File: src/rtl/sdram_aref_sched.sv
// sdram_aref_sched
// ----------------
// Auto-refresh scheduler for the SDRAM controller. An interval counter
// produces one refresh "tick" every REF_INTERVAL cycles while init_done is
// high. Each tick adds one owed refresh (debt), saturating at MAX_DEBT. A
// tick at saturation sets the sticky overflow flag. While debt is non-zero
// and the FSM is idle, the block requests the arbiter. On grant it issues
// PRECHARGE-ALL, waits tRP, then a burst of AUTO REFRESH commands spaced
// tRFC apart until all debt is paid, and then pulses aref_done.
//
// Handshake: aref_req is a registered request, high only in IDLE with
// debt != 0. aref_en is the grant. It is sampled only in a cycle where
// aref_req is high, and a sampled grant is final: aref_req drops one edge
// later and the burst cannot be refused or stalled. aref_en at any other
// time is ignored.
//
// Ports:
//   clk         system clock, rising edge
//   rst         synchronous active-high reset
//   init_done   power-up init complete (level); gates the interval counter
//   aref_en     arbiter grant
//   aref_req    refresh request to the arbiter (registered)
//   urgent      debt >= URGENT_THRESH (registered, valid in any state)
//   aref_done   one-cycle pulse when the burst completes
//   sdram_cmd   {CS_n,RAS_n,CAS_n,WE_n} (registered)
//   sdram_addr  command address (registered)
//   debt        owed refresh count
//   overflow    sticky, a slot expired while debt was MAX_DEBT
//   dbg_state   current FSM state, for observation only
module sdram_aref_sched #(
  parameter int REF_INTERVAL  = 390,
  parameter int MAX_DEBT      = 8,
  parameter int URGENT_THRESH = 6,
  parameter int TRP_CYC       = 2,
  parameter int TRFC_CYC      = 4,
  parameter int ADDR_W        = 13
) (
  input  logic              clk,
  input  logic              rst,
  input  logic              init_done,
  input  logic              aref_en,
  output logic              aref_req,
  output logic              urgent,
  output logic              aref_done,
  output logic [3:0]        sdram_cmd,
  output logic [ADDR_W-1:0] sdram_addr,
  output logic [3:0]        debt,
  output logic              overflow,
  output logic [2:0]        dbg_state
);

  typedef enum logic [2:0] {
    S_IDLE     = 3'd0,
    S_PRE      = 3'd1,
    S_WAIT_RP  = 3'd2,
    S_AREF     = 3'd3,
    S_WAIT_RFC = 3'd4,
    S_DONE     = 3'd5
  } state_t;

  localparam logic [3:0] CMD_NOP  = 4'b0111;
  localparam logic [3:0] CMD_PRE  = 4'b0010;
  localparam logic [3:0] CMD_AREF = 4'b0001;

  localparam int CNT_W    = (REF_INTERVAL > 1) ? $clog2(REF_INTERVAL) : 1;
  localparam int WAIT_MAX = (TRP_CYC > TRFC_CYC) ? TRP_CYC : TRFC_CYC;
  localparam int WAIT_W   = (WAIT_MAX > 2) ? $clog2(WAIT_MAX) : 1;

  localparam logic [CNT_W-1:0]  CNT_LAST  = CNT_W'(REF_INTERVAL - 1);
  // Wait counters hold "extra cycles remaining": a wait state lasting N
  // cycles is loaded with N-1 and left when the counter reads zero.
  localparam logic [WAIT_W-1:0] RP_LOAD   = (TRP_CYC > 1) ? WAIT_W'(TRP_CYC - 2) : '0;
  localparam logic [WAIT_W-1:0] RFC_LOAD  = (TRFC_CYC > 1) ? WAIT_W'(TRFC_CYC - 2) : '0;
  localparam logic [3:0]        MAX_C     = 4'(MAX_DEBT);
  localparam logic [3:0]        URG_C     = 4'(URGENT_THRESH);
  // PRECHARGE-ALL: A10 high, all other address bits low.
  localparam logic [ADDR_W-1:0] ADDR_PALL = ADDR_W'(1024);

  state_t              state_q, state_d;
  logic [WAIT_W-1:0]   wait_q, wait_d;
  logic [CNT_W-1:0]    cnt_q, cnt_d;
  logic [3:0]          debt_q, debt_d;
  logic                overflow_q, overflow_d;
  logic                aref_req_q, aref_req_d;
  logic                urgent_q, urgent_d;
  logic                aref_done_q, aref_done_d;
  logic [3:0]          cmd_q, cmd_d;
  logic [ADDR_W-1:0]   addr_q, addr_d;

  logic                tick;
  logic                dec;

  // Interval counter: held at zero while init is incomplete.
  always_comb begin
    tick  = init_done && (cnt_q == CNT_LAST);
    cnt_d = cnt_q + CNT_W'(1);
    if (!init_done || tick) begin
      cnt_d = '0;
    end
  end

  // Debt bookkeeping. A tick and an AREF in the same cycle cancel, and that
  // case cannot overflow because nothing is added net.
  always_comb begin
    dec        = (state_q == S_AREF) && (debt_q != 4'd0);
    debt_d     = debt_q;
    overflow_d = overflow_q;
    if (tick && !dec) begin
      if (debt_q >= MAX_C) begin
        overflow_d = 1'b1;
      end else begin
        debt_d = debt_q + 4'd1;
      end
    end else if (!tick && dec) begin
      debt_d = debt_q - 4'd1;
    end
  end

  // Next-state logic.
  always_comb begin
    state_d = state_q;
    wait_d  = wait_q;
    case (state_q)
      S_IDLE: begin
        if (aref_req_q && aref_en) begin
          state_d = S_PRE;
        end
      end
      S_PRE: begin
        if (TRP_CYC > 1) begin
          state_d = S_WAIT_RP;
          wait_d  = RP_LOAD;
        end else begin
          state_d = S_AREF;
        end
      end
      S_WAIT_RP: begin
        if (wait_q == '0) begin
          state_d = S_AREF;
        end else begin
          wait_d = wait_q - WAIT_W'(1);
        end
      end
      S_AREF: begin
        if (TRFC_CYC > 1) begin
          state_d = S_WAIT_RFC;
          wait_d  = RFC_LOAD;
        end else begin
          // No spacing state: decide on the post-decrement debt directly.
          state_d = (debt_d != 4'd0) ? S_AREF : S_DONE;
        end
      end
      S_WAIT_RFC: begin
        if (wait_q == '0) begin
          // debt_q already includes the last decrement and any ticks that
          // arrived during the burst.
          state_d = (debt_q != 4'd0) ? S_AREF : S_DONE;
        end else begin
          wait_d = wait_q - WAIT_W'(1);
        end
      end
      S_DONE: begin
        state_d = S_IDLE;
      end
      default: begin
        state_d = S_IDLE;
      end
    endcase
  end

  // Registered outputs are derived from the current state, so each command
  // appears one edge after the FSM enters the state that issues it.
  always_comb begin
    cmd_d  = CMD_NOP;
    addr_d = '0;
    case (state_q)
      S_PRE: begin
        cmd_d  = CMD_PRE;
        addr_d = ADDR_PALL;
      end
      S_AREF: begin
        cmd_d = CMD_AREF;
      end
      default: begin
        cmd_d = CMD_NOP;
      end
    endcase
    aref_done_d = (state_q == S_DONE);
    aref_req_d  = (state_q == S_IDLE) && (debt_q != 4'd0);
    urgent_d    = (debt_d >= URG_C);
  end

  always_ff @(posedge clk) begin
    if (rst) begin
      state_q     <= S_IDLE;
      wait_q      <= '0;
      cnt_q       <= '0;
      debt_q      <= 4'd0;
      overflow_q  <= 1'b0;
      aref_req_q  <= 1'b0;
      urgent_q    <= 1'b0;
      aref_done_q <= 1'b0;
      cmd_q       <= CMD_NOP;
      addr_q      <= '0;
    end else begin
      state_q     <= state_d;
      wait_q      <= wait_d;
      cnt_q       <= cnt_d;
      debt_q      <= debt_d;
      overflow_q  <= overflow_d;
      aref_req_q  <= aref_req_d;
      urgent_q    <= urgent_d;
      aref_done_q <= aref_done_d;
      cmd_q       <= cmd_d;
      addr_q      <= addr_d;
    end
  end

  assign aref_req   = aref_req_q;
  assign urgent     = urgent_q;
  assign aref_done  = aref_done_q;
  assign sdram_cmd  = cmd_q;
  assign sdram_addr = addr_q;
  assign debt       = debt_q;
  assign overflow   = overflow_q;
  assign dbg_state  = state_q;

endmodule

File: config.mk
export PLATFORM = ihp-sg13g2
export DESIGN_NAME = sdram_aref_sched
export DESIGN_NICKNAME = d
export VERILOG_FILES = /design/src/rtl/sdram_aref_sched.sv
export SDC_FILE = /design/constraint.sdc
export NUM_CORES = 1
export LEC_CHECK = 0
export BUFFER_PORTS_ARGS = -buffer_cell sg13g2_buf_2
export CAP_MARGIN = 20
export CELL_PAD_IN_SITES_DETAIL_PLACEMENT = 0
export CELL_PAD_IN_SITES_GLOBAL_PLACEMENT = 2
export CORE_MARGIN = 18
export CORE_UTILIZATION = 38
export DETAILED_ROUTE_END_ITERATION = 12
export GPL_TIMING_DRIVEN = 0
export PLACE_DENSITY_LB_ADDON = 0.1
export SETUP_SLACK_MARGIN = 0.02
export SKIP_CTS_REPAIR_TIMING = 1
export SLEW_MARGIN = 5
export SYNTH_ARGS = -nofsm -noshare
export SYNTH_HDL_FRONTEND = slang
export SYNTH_SLANG_ARGS = --single-unit
File: constraint.sdc
create_clock -name clk -period 2.1 [get_ports clk]
set_input_delay 0.315 -clock clk [delete_from_list [all_inputs] [get_ports clk]]
set_output_delay 0.315 -clock clk [all_outputs]
set_load 0.01 [all_outputs]
* After elaboration in Yosys (flattened, before gate mapping)
Cells that the tools add are included.
Word-level totals: output and inout bits 28, bits in registers 39, bits of input ports 4, logic and storage cells 57
Cells by class: add/subtract/negate cells 4, $lt $le $gt $ge 2, reduce and logical (&&, ||, !) cells 19, equality and inequality tests 10, multiplexer cells 12
Operators with widths (number):
- $pmux W3 S5 | 1
- $mux W3 | 4
- $mux W4 | 3
- $mux W11 | 1
- $add A9 B1 Y9 const B | 1
- $eq A9 B9 Y1 const B | 1
- $ne A2 B2 Y1 const B | 4
- $eq A3 B2 Y1 const B | 2
- $eq A3 B3 Y1 const B | 2
- $logic_and A1 B1 Y1 | 6
- $pmux W2 S3 | 1
- $pmux W3 S2 | 1
- $add A4 B1 Y4 const B | 1
- $ge A4 B3 Y1 const B | 1
- $ge A4 B4 Y1 const B | 1
- $reduce_and A2 Y1 | 2
- $reduce_bool A4 Y1 | 1
- $reduce_or A2 Y1 | 2
- $sub A4 B1 Y4 const B | 1
- $eq A3 B1 Y1 const B | 1
- $logic_not A1 Y1 | 3
- $logic_not A3 Y1 | 1
- $reduce_and A3 Y1 | 1
- $reduce_bool A3 Y1 | 1
- 4 further kinds | 4

* Depth between registers and ports, before layout
Gate-level depths: netlist of run 1.
depth in word-level cells 7, depth in mapped cells 8, gate-level depth less buffers 6

* Worst setup path before layout of run 1
No wires, ideal clock.
path type reg2reg, start point reg cnt_q[0], end point reg urgent_q (netlist: urgent), period minus slack after synthesis 1244 ps, cell stages (with the launch flop) 8, path slack 856 ps, library setup time 119 ps, arrival 1125 ps, required time 1981 ps, buffers on the path 1, path through dfrbpq_1 > nor2b_2 > nand4_1 > or2_1 > buf_4 > mux2_1 > mux2_1 > a21o_1
Between the ends: word-level cells in the longest chain between the ends 7, elaborated cells on any way between the ends 8, classes of those cells order compare (1); eq/ne (1); mux (2); reduce/logical (4)
RTL lines:
- start: declaration | line 81 | logic [CNT_W-1:0] cnt_q, cnt_d;
- start signal: assignment | line 208 | cnt_q <= cnt_d;
- $eq A9 B9 Y1 (*) | line 95 | tick = init_done && (cnt_q == CNT_LAST);
- $logic_and A1 B1 Y1 (*) | line 95
- $logic_not A1 Y1 | line 114 | end else if (!tick && dec) begin
- $logic_and A1 B1 Y1 | line 114
- $mux W4 | line 114
- $mux W4 (*) | line 108 | if (tick && !dec) begin
- $ge A4 B3 Y1 (*) | line 190 | urgent_d = (debt_d >= URG_C);
- end signal: assignment | line 212 | urgent_q <= urgent_d;
- end: declaration | line 85 | logic urgent_q, urgent_d;
Every way passes the cells marked *; elsewhere a longest branch is shown, timed or not. A chain may end at the register's enable or synchronous reset.

* Final worst setup path of run 1
start point reg debt_q[0] (netlist: debt[0]), end point reg urgent_q (netlist: urgent)
Between the ends: word-level cells in the longest chain between the ends 6, elaborated cells on any way between the ends 12, classes of those cells add/sub (2); order compare (2); mux (3); reduce/logical (5)
RTL lines:
- start: declaration | line 82 | logic [3:0] debt_q, debt_d;
- start signal: assignment | line 209 | debt_q <= debt_d;
- parallel branches: the longest is 4 deep, another holds $sub A4 B1 Y4
- $mux W4 (*) | line 108
- $ge A4 B3 Y1 (*) | line 190
Every way passes the cells marked *.

==> flow_metrics.py, run 1 <==
metrics = {
    "run_status": {
        "status": "completed",
    },
    "sta": {
        "clock_skew_ns": 0.00497,
        "setup_ws_ns": 0.660,
        "fmax_ghz": 0.694,
        "setup-tns-final_ns": 0,
        "slew_viol_final": 0,
        "post-route-period-util": 0.686,
        "hold_ws_ns": 0.294,
        "slew_headroom": 0.863,
        "hold_violations": 0,
        "setup_violations": 0,
        "rsz0062_at_grt": "false",
        "fin_crit_ns": 1.44,
        "worst_pin_slew_ns": 0.343,
        "drv_fanout": 0,
    },
    "worst_setup_path": {
        "crit_type": "reg2reg",
        "crit_fanout": 8,
        "start_kind": "flop",
        "required_ns": 2.18,
        "cp.arrival_ns": 1.52,
        "crit_path_end_kind": "flop",
    },
    "detailed_routing": {
        "drt_iter0_drc": 31,
        "drc": 0,
        "ant_nets": 0,
        "drt-pass1-iter-count": 4,
        "via_count": 1138,
        "routed_wl_mm": 4.00,
        "vias_per_cell": 4.99,
        "routedWlPerCell_um": 17.5,
    },
    "floorplanning": {
        "die_y_um": 117,
        "io_pins": 32,
        "start_util": 0.391,
        "die_w_um": 117,
        "tap_cells": 0,
        "rows": 21,
        "die_area_mm2": 0.0137,
        "core_area_mm2": 0.00640,
    },
    "placed_design": {
        "port-buffer-count": 18,
        "place_ws_ns": 0.685,
        "globalplace.congestion": 0.536,
        "place_area_mm2": 0.00299,
        "dp_hpwl_mm": 3.15,
        "dp_cells": 221,
    },
    "clock_tree": {
        "cts.sinks": 26,
        "cts_tree": "done",
        "clockRootBuffer": "buf_4",
        "cts_buffers": 5,
        "clock_latency_ns": 0.20,
        "cts_buffer_depth": 2,
        "clkTransAtPathRegs_ns": 0.05,
        "htreeDepth": 2,
    },
    "final_layout": {
        "drive_gt1_frac": 0.123,
        "antenna_cells": 0,
        "nNetsFinal": 232,
        "syn_to_final_growth_pct": 22.6,
        "fin_area_mm2": 0.00307,
        "utilization": 0.480,
        "fillers": 391,
        "instances_no_fill": 228,
    },
    "synth": {
        "seq_area_frac_synth": 0.509,
        "synth_warnings": 1,
        "synth_cell_types": 29,
        "synth_cells": 159,
        "synth-seq-cells": 26,
        "synth_area_per_cell_um2": 15.7,
        "netlist_area_mm2": 0.00250,
    },
    "power_and_ir_drop": {
        "power_density_mw_per_mm2": 288,
        "irDropWorstVdd_uv": 2860,
        "p_leak_nw": 217,
        "finalPower_mw": 0.886,
    },
    "global_routing": {
        "groute.layer.metal3.usage": 0.0699,
        "grtUsageTotal": 0.0443,
        "top_usage_layer": "Metal2",
        "grt_pass1_wl_mm": 6.82,
        "grt_pass1_vias": 1167,
        "grt_use_metal2": 0.113,
        "grt.overflow.total": 0,
        "grt_max_degree": 9,
        "use_metal4": 0,
        "antenna_found_initial": 0,
    },
    "hold_path": {
        "worstHoldPathType": "reg2reg",
    },
    "flow_run": {
        "drv_cap": 0,
    },
}
==> worst max-delay path, cell delays in order, from the launching register on <==
cell	delay, ns
dfrbpq_1	0.19
buf_4	0.07
buf_1	0.14
nor4_1	0.34
nor2_1	0.13
nand2b_1	0.07
mux2_1	0.11
mux2_1	0.17
a21o_1	0.12
==> logic make-up after synthesis <==
family	share of synthesized area
buffers and inverters	0.0906
AOI/OAI and AO/OA	0.0732
DFF	0.509
muxes	0.0217
other	0.00580
and+or+nand+nor	0.242
xor gates and xnor gates	0.0580
==> synthesized netlist by cell type <==
cell type | instances | area share
or3_1 | 1 | 0.0051
inv_1 | 12 | 0.026
buf_1 | 17 | 0.049
and2_1 | 4 | 0.014
tiehi | 1 | 0.0029
xor2_1 | 4 | 0.023
o21ai_1 | 6 | 0.022
nor4_1 | 7 | 0.030
nor2_1 | 23 | 0.067
a21o_1 | 1 | 0.0051
dfrbpq_1 | 26 | 0.51
mux2_1 | 3 | 0.022
tielo | 1 | 0.0029
nand2_1 | 7 | 0.020
a221oi_1 | 3 | 0.017
nor3_1 | 5 | 0.018
a21oi_1 | 8 | 0.029
nand2b_1 | 2 | 0.0072
buf_4 | 2 | 0.012
nor2b_2 | 2 | 0.010
xnor2_1 | 6 | 0.035
nand4_1 | 4 | 0.017
nand3b_1 | 1 | 0.0051
nand3_1 | 6 | 0.022
and3_1 | 1 | 0.0051
or2_1 | 2 | 0.0072
or4_1 | 1 | 0.0058
buf_2 | 1 | 0.0036
nor2b_1 | 2 | 0.0072
==> worst paths after layout <==
kind            start  endpoint  slack [ns]  depth (start not counted)
max           debt[0]    urgent        0.66                          8
max reg2reg   debt[0]    urgent        0.66                          8
min reg2reg  overflow  overflow        0.29                          2
min          overflow  overflow        0.29                          2
==> layout make-up <==
| cell class | instances | area (um^2) | area share |
|---|---|---|---|
| Timing Repair Buffer | 25 | 214 | 0.0697 |
| Sequential cell | 26 | 1270 | 0.415 |
| Multi-Input combinational cell | 99 | 989 | 0.322 |
| Clock inverter | 2 | 10.9 | 0.00355 |
| Clock buffer | 5 | 72.6 | 0.0236 |
| Tie cell | 39 | 283 | 0.0922 |
| Inverter | 12 | 65.3 | 0.0213 |
| Buffer | 20 | 161 | 0.0526 |
==> cell usage in the layout (no fill, tap or decap), drive strengths merged, types with 4 or more instances in the layout <==
cell type  instances
buf               50
inv               14
dfrbpq            26
nor4               7
nor2b              4
nor3               5
nor2              23
nand3              6
and2               4
o21ai              6
tiehi             26
nand4              4
tielo             13
xor2               4
xnor2              6
a21oi              8
nand2              7
==> metal layers <==
metal / vias to the layer above / routed length [um] / share of wire
Metal4: 0 / 13 / 0.0032
Metal3: 8 / 1740 / 0.44
Metal5: - / 0 / 0
Metal1: 641 / - / -
Metal2: 489 / 2240 / 0.56
==> power by group <==
group	internal, mW	switching, mW
sequential	0.661	0.00130
clock	0.0909	0.105
combinational	0.00826	0.0187
==> registers in the layout, indices dropped and copies added (netlist names) <==
name	count
cnt_q	9
debt	4
dbg_state	3
sdram_cmd	3
wait_q	2
aref_done	1
aref_req	1
overflow	1
sdram_addr	1
urgent	1
No activity file was read; power rests on OpenSTA's default activity.
==> inputs of run 2 (changes only) <==
--- a/config.mk
+++ b/config.mk
@@ -10,7 +10,7 @@
 export CELL_PAD_IN_SITES_DETAIL_PLACEMENT = 0
 export CELL_PAD_IN_SITES_GLOBAL_PLACEMENT = 2
 export CORE_MARGIN = 18
-export CORE_UTILIZATION = 38
+export CORE_UTILIZATION = 31
 export DETAILED_ROUTE_END_ITERATION = 12
 export GPL_TIMING_DRIVEN = 0
 export PLACE_DENSITY_LB_ADDON = 0.1
==> constraint.sdc (replaced) <==
create_clock -name clk -period 1.31 [get_ports clk]
set_input_delay 0.1965 -clock clk [delete_from_list [all_inputs] [get_ports clk]]
set_output_delay 0.1965 -clock clk [all_outputs]
set_load 0.01 [all_outputs]
==> run 2 against run 1 <==
Compared with the run above: via count shrank 0.18%; clock power is 66% higher; combinational power rose by 66%; flip-flop and latch count unchanged; utilization down 6.4 points; sequential share of layout area decreased by 1.8 points; worst hold slack worse by 0.051 ns.
==> flow_metrics.py, run 2 (synthesized netlist as in run 1, its figures left out) <==
metrics = {
    "placed_design": {
        "port-buffer-count": 18,
        "dp_hpwl_mm": 3.32,
        "place_ws_ns": -0.103,
        "globalplace.congestion": 0.536,
        "dp_cells": 221,
        "place_area_mm2": 0.00299,
    },
    "global_routing": {
        "grtUsageTotal": 0.0392,
        "grt_max_degree": 9,
        "antenna_found_initial": 0,
        "grt_pass1_vias": 1124,
        "grt.overflow.total": 0,
        "grt_pass1_wl_mm": 6.90,
    },
    "detailed_routing": {
        "routed_wl_mm": 4.33,
        "drt-pass1-iter-count": 4,
        "wl_metal3_mm": 1.84,
        "drt_iter0_drc": 45,
        "via_count": 1136,
        "ant_nets": 0,
        "vias_per_cell": 4.77,
        "routedWlPerCell_um": 18.2,
        "metal2_length_mm": 2.47,
        "metal4_wirelength_um": 23,
        "drc": 0,
    },
    "sta": {
        "setup-tns-final_ns": 0,
        "rsz0062_at_grt": "true",
        "clock_skew_ns": 0.00769,
        "fin_crit_ns": 1.25,
        "slew_headroom": 0.928,
        "setup_violations": 0,
        "fmax_ghz": 0.800,
        "hold_violations": 0,
        "worst_pin_slew_ns": 0.180,
        "setup_ws_ns": 0.0602,
        "post-route-period-util": 0.954,
        "drv_fanout": 0,
        "slew_viol_final": 0,
    },
    "clock_tree": {
        "cts_buffer_depth": 2,
        "cts.sinks": 26,
        "htreeDepth": 2,
        "clock_latency_ns": 0.20,
        "cts_buffers": 5,
        "clockRootBuffer": "buf_4",
        "cts_tree": "done",
        "clkTransAtPathRegs_ns": 0.06,
    },
    "final_layout": {
        "antenna_cells": 0,
        "top_register": "cnt_q",
        "fin_area_mm2": 0.00322,
        "layout_common_cells": "30 x buf_1, 26 x tiehi, 23 x dfrbpq_1",
        "utilization": 0.415,
        "final_common_cell": "buf_1",
        "nNetsFinal": 242,
        "largest_register_ffs": 9,
        "syn_to_final_growth_pct": 28.7,
        "drive_gt1_frac": 0.176,
        "instances_no_fill": 238,
    },
    "floorplanning": {
        "rows": 23,
        "die_y_um": 126,
        "die_w_um": 126,
        "io_pins": 32,
        "die_area_mm2": 0.0158,
        "tap_cells": 0,
        "core_area_mm2": 0.00776,
        "start_util": 0.323,
    },
    "flow_run": {
        "drv_cap": 0,
    },
    "worst_setup_path": {
        "required_ns": 1.39,
        "start_kind": "flop",
        "timing.rr.end": "urgent",
        "crit_fanout": 5,
        "crit_type": "reg2reg",
        "crit_path_end_kind": "flop",
        "rr_worst_depth": 8,
        "cp.arrival_ns": 1.33,
        "reg2reg_from": "cnt_q[0]",
        "r2r_slack_ns": 0.06,
    },
    "power_and_ir_drop": {
        "irDropWorstVdd_uv": 4520,
        "p_leak_nw": 290,
        "power_density_mw_per_mm2": 445,
    },
    "run_status": {
        "status": "completed",
    },
    "hold_path": {
        "holdCritStartpoint": "init_done",
        "worstHoldPathType": "in2reg",
        "hold_path_depth": 4,
        "min_to": "cnt_q[8]",
    },
}
[run 2: cell types whose count changed in the layout (fill, tap and decap cells not counted), sizes merged]
cell and change:
buf +10
[run 2: where the power goes]
group / internal [mW] / switching (mW)
sequential: 1.06 / 0.00167
clock: 0.146 / 0.181
combinational: 0.0138 / 0.0309
total: 1.22 / 0.213
[run 2: layout make-up]
type | count | area [um^2]
inverter | 12 | 65.3
tie | 39 | 283
clock buffer | 5 | 72.6
fill | 511 | 4540
buffer | 20 | 169
clock inverter | 2 | 10.9
multi-input combinational | 99 | 1040
timing repair buffer | 35 | 303
sequential | 26 | 1280
[run 2: per-stage QoR]
| step | power, mW | hold slack [ns] |
|---|---|---|
| final | 1.43 | 0.243 |
| after global routing | 1.48 | 0.249 |
| after CTS | 1.44 | 0.241 |
| after detailed placement | 1.12 | 0.306 |
| after global placement | 1.12 | 0.283 |
| after floorplan | 1.11 | 0.283 |
[run 2: metal layers]
metal / global-route usage / share of wire / vias up
Metal1: - / - / 658
Metal2: 0.0968 / 0.57 / 470
Metal3: 0.0640 / 0.42 / 8
Metal4: 0 / 0.0053 / 0
Metal5: 0 / 0 / -
[run 2: worst max-delay path by stage]
stage,start,slack [ns],to
6_report,cnt_q[0],0.06,urgent
3_3_place_gp,cnt_q[0],-0.09,urgent
2_1_floorplan,cnt_q[0],0.07,urgent
3_5_place_dp,cnt_q[0],-0.10,urgent
4_1_cts,debt[0],-0.13,urgent
5_1_grt,cnt_q[0],-0.04,urgent
[run 2: critical path, stage by stage, from the launching register on]
cell and delay (ns):
dfrbpq_2 0.20, nor2b_2 0.11, nand4_1 0.10, buf_4 0.11, or2_1 0.10, buf_4 0.08, mux2_1 0.15, mux2_1 0.17
a21o_1 0.12
==> inputs of run 3 (changes only) <==
--- a/config.mk
+++ b/config.mk
@@ -5,15 +5,17 @@
 export SDC_FILE = /design/constraint.sdc
 export NUM_CORES = 1
 export LEC_CHECK = 0
+export ABC_AREA = 1
 export BUFFER_PORTS_ARGS = -buffer_cell sg13g2_buf_2
 export CAP_MARGIN = 20
 export CELL_PAD_IN_SITES_DETAIL_PLACEMENT = 0
 export CELL_PAD_IN_SITES_GLOBAL_PLACEMENT = 2
 export CORE_MARGIN = 18
-export CORE_UTILIZATION = 31
+export CORE_UTILIZATION = 30
 export DETAILED_ROUTE_END_ITERATION = 12
 export GPL_TIMING_DRIVEN = 0
-export PLACE_DENSITY_LB_ADDON = 0.1
+export HOLD_SLACK_MARGIN = 0.06
+export PLACE_DENSITY = 0.8
 export SETUP_SLACK_MARGIN = 0.02
 export SKIP_CTS_REPAIR_TIMING = 1
 export SLEW_MARGIN = 5
==> run 3 against run 2 <==
Compared with the run above: register-to-register slack improved by 0.13 ns; area after synthesis fell by 3.7%; first-iteration DRC count fell by 29%; clock skew rose by 0.0019 ns; fmax rose by 12%; clock power fell by 3%; routed wire length fell by 11%; synthesized cell count rose by 3.8%.
==> flow_metrics.py, run 3 <==
metrics = {
    "run_status": {
        "status": "completed",
    },
    "synth": {
        "synth_cell_types": 22,
        "synthTopCellsByCount": "26 x dfrbpq_1, 22 x nand2_1, 19 x nor2_1",
        "synthTopCellsByArea": "dfrbpq_1 53%, nand2_1 6.6%, nor2_1 5.7%",
        "synth_cells": 165,
        "synth_ff_type": "dfrbpq_1",
        "synth_top_area_frac": 0.528,
        "yosysMostFrequentCell": "dfrbpq_1",
        "synth-seq-cells": 26,
        "seq_area_frac_synth": 0.528,
        "synth_top_cell_by_area": "dfrbpq_1",
        "synth_warnings": 1,
        "synth_area_per_cell_um2": 14.6,
        "netlist_area_mm2": 0.00241,
    },
    "sta": {
        "post-route-period-util": 0.854,
        "slew_headroom": 0.920,
        "clock_skew_ns": 0.00958,
        "hold_ws_ns": 0.185,
        "hold_violations": 0,
        "setup_violations": 0,
        "fin_crit_ns": 1.12,
        "setup-tns-final_ns": 0,
        "slew_viol_final": 0,
        "fmax_ghz": 0.894,
        "rsz0062_at_grt": "false",
        "drv_fanout": 0,
        "worst_pin_slew_ns": 0.200,
    },
    "final_layout": {
        "fillers": 517,
        "antenna_cells": 0,
        "top_register": "cnt_q",
        "multi_input_area_um2": 891,
        "seqCellArea_mm2": 0.00127,
        "syn_to_final_growth_pct": 22.3,
        "nNetsFinal": 234,
        "layout_common_cells": "26 x dfrbpq_1, 26 x tiehi, 22 x nand2_1",
        "largest_register_ffs": 9,
        "drive_gt1_frac": 0.191,
    },
    "worst_setup_path": {
        "crit_path_top_delay_cell": "dfrbpq_1",
        "cp_num_buf_inv": 2,
        "required_ns": 1.39,
        "r2r_slack_ns": 0.19,
        "crit_fanout": 8,
        "crit_chain": "buf_2 -> nand3b_1 -> nand2_1 -> o21ai_1 -> nand2_1 -> inv_1 -> o21ai_1 -> a21oi_1",
        "crit_type": "reg2reg",
        "cp_top_family": "simple AND/OR/NAND/NOR gates",
        "crit_path_end_kind": "flop",
        "cp.arrival_ns": 1.20,
        "max_stage_delay_ns": 0.20,
        "start_kind": "flop",
    },
    "floorplanning": {
        "tap_cells": 0,
        "core_area_mm2": 0.00776,
        "die_y_um": 126,
        "io_pins": 32,
        "rows": 23,
        "die_area_mm2": 0.0158,
        "start_util": 0.311,
        "die_w_um": 126,
    },
    "clock_tree": {
        "clockRootBuffer": "buf_4",
        "clock_latency_ns": 0.20,
        "cts_tree": "done",
        "cts_buffers": 5,
        "cts_buffer_depth": 2,
        "htreeDepth": 2,
        "cts.sinks": 26,
        "clkTransAtPathRegs_ns": 0.05,
    },
    "detailed_routing": {
        "metal2_length_mm": 2.13,
        "vias_per_cell": 4.52,
        "drc": 0,
        "wl_metal3_mm": 1.68,
        "drt-pass1-iter-count": 4,
        "drt_iter0_drc": 32,
        "metal4_wirelength_um": 36,
        "via_count": 1040,
        "routedWlPerCell_um": 16.7,
        "routed_wl_mm": 3.85,
        "ant_nets": 0,
    },
    "flow_run": {
        "drv_cap": 0,
    },
    "global_routing": {
        "grt_max_degree": 9,
        "grtUsageTotal": 0.0369,
        "antenna_found_initial": 0,
        "grt_pass1_wl_mm": 6.25,
        "grt_pass1_vias": 1066,
        "grt.overflow.total": 0,
    },
    "power_and_ir_drop": {
        "power_density_mw_per_mm2": 617,
        "p_leak_nw": 307,
        "irDropWorstVdd_uv": 2080,
    },
    "placed_design": {
        "port-buffer-count": 18,
        "globalplace.congestion": 0.472,
        "dp_hpwl_mm": 3.11,
    },
    "hold_path": {
        "worstHoldPathType": "in2reg",
    },
}
-- run 3: cell count changes after synthesis, moves of 5 or more --
cell / change
nand2_1: +15
nand2_2: +8
nor2_2: +7
nor3_1: +7
inv_1: +6
nor4_1: -6
xnor2_1: -5
-- run 3: per-layer routing --
| layer | share of wire | global-route usage |
|---|---|---|
| Metal2 | 0.55 | 0.0912 |
| Metal4 | 0.0094 | 0 |
| Metal3 | 0.44 | 0.0603 |
| Metal5 | 0 | 0 |
-- run 3: report_power, final --
| part | switching (mW) | internal, mW |
|---|---|---|
| clock | 0.171 | 0.146 |
| combinational | 0.202 | 0.119 |
| sequential | 0.0288 | 1.15 |
-- run 3: path summary, 6_finish.rpt --
check / from / endpoint / cells after the start
max reg2reg: dbg_state[1] / dbg_state[1] / 8
max: dbg_state[1] / dbg_state[1] / 8
min: rst / debt[1] / 2
min reg2reg: overflow / overflow / 2
-- run 3: area by class of cell --
class,instances,share of cell area
buffer,14,0.0344
clock buffer,5,0.0246
clock inverter,2,0.00369
inverter,22,0.0443
multi-input combinational,101,0.302
sequential,26,0.432
tie,39,0.0959
timing repair buffer,21,0.0633
-- run 3: worst register-to-register path: cells and delay by family (launching register included) --
kind,cells,stage delay (ns)
and+or+nand+nor,3,0.35
AOI/OAI and AO/OA,3,0.24
DFF,1,0.20
buffers and inverters,2,0.22
-- run 3: kinds of logic after synthesis --
logic type / synth area share
DFF: 0.528
and+or+nand+nor: 0.300
other: 0.00602
buffers and inverters: 0.0963
AOI/OAI and AO/OA: 0.0632
xor gates and xnor gates: 0.00602
-- run 3: metrics by stage --
step	instance area, um^2	std cells	total power, mW	util	setup slack (ns)
after detailed placement	2860	223	1.52	0.369	0.112
final	2950	230	1.82	0.380	0.191
after floorplan	2680	202	1.42	-	0.319
after global routing	2950	230	1.92	0.380	0.0641
after CTS	2950	230	1.84	0.380	0.124
after global placement	2840	220	1.51	0.366	0.184
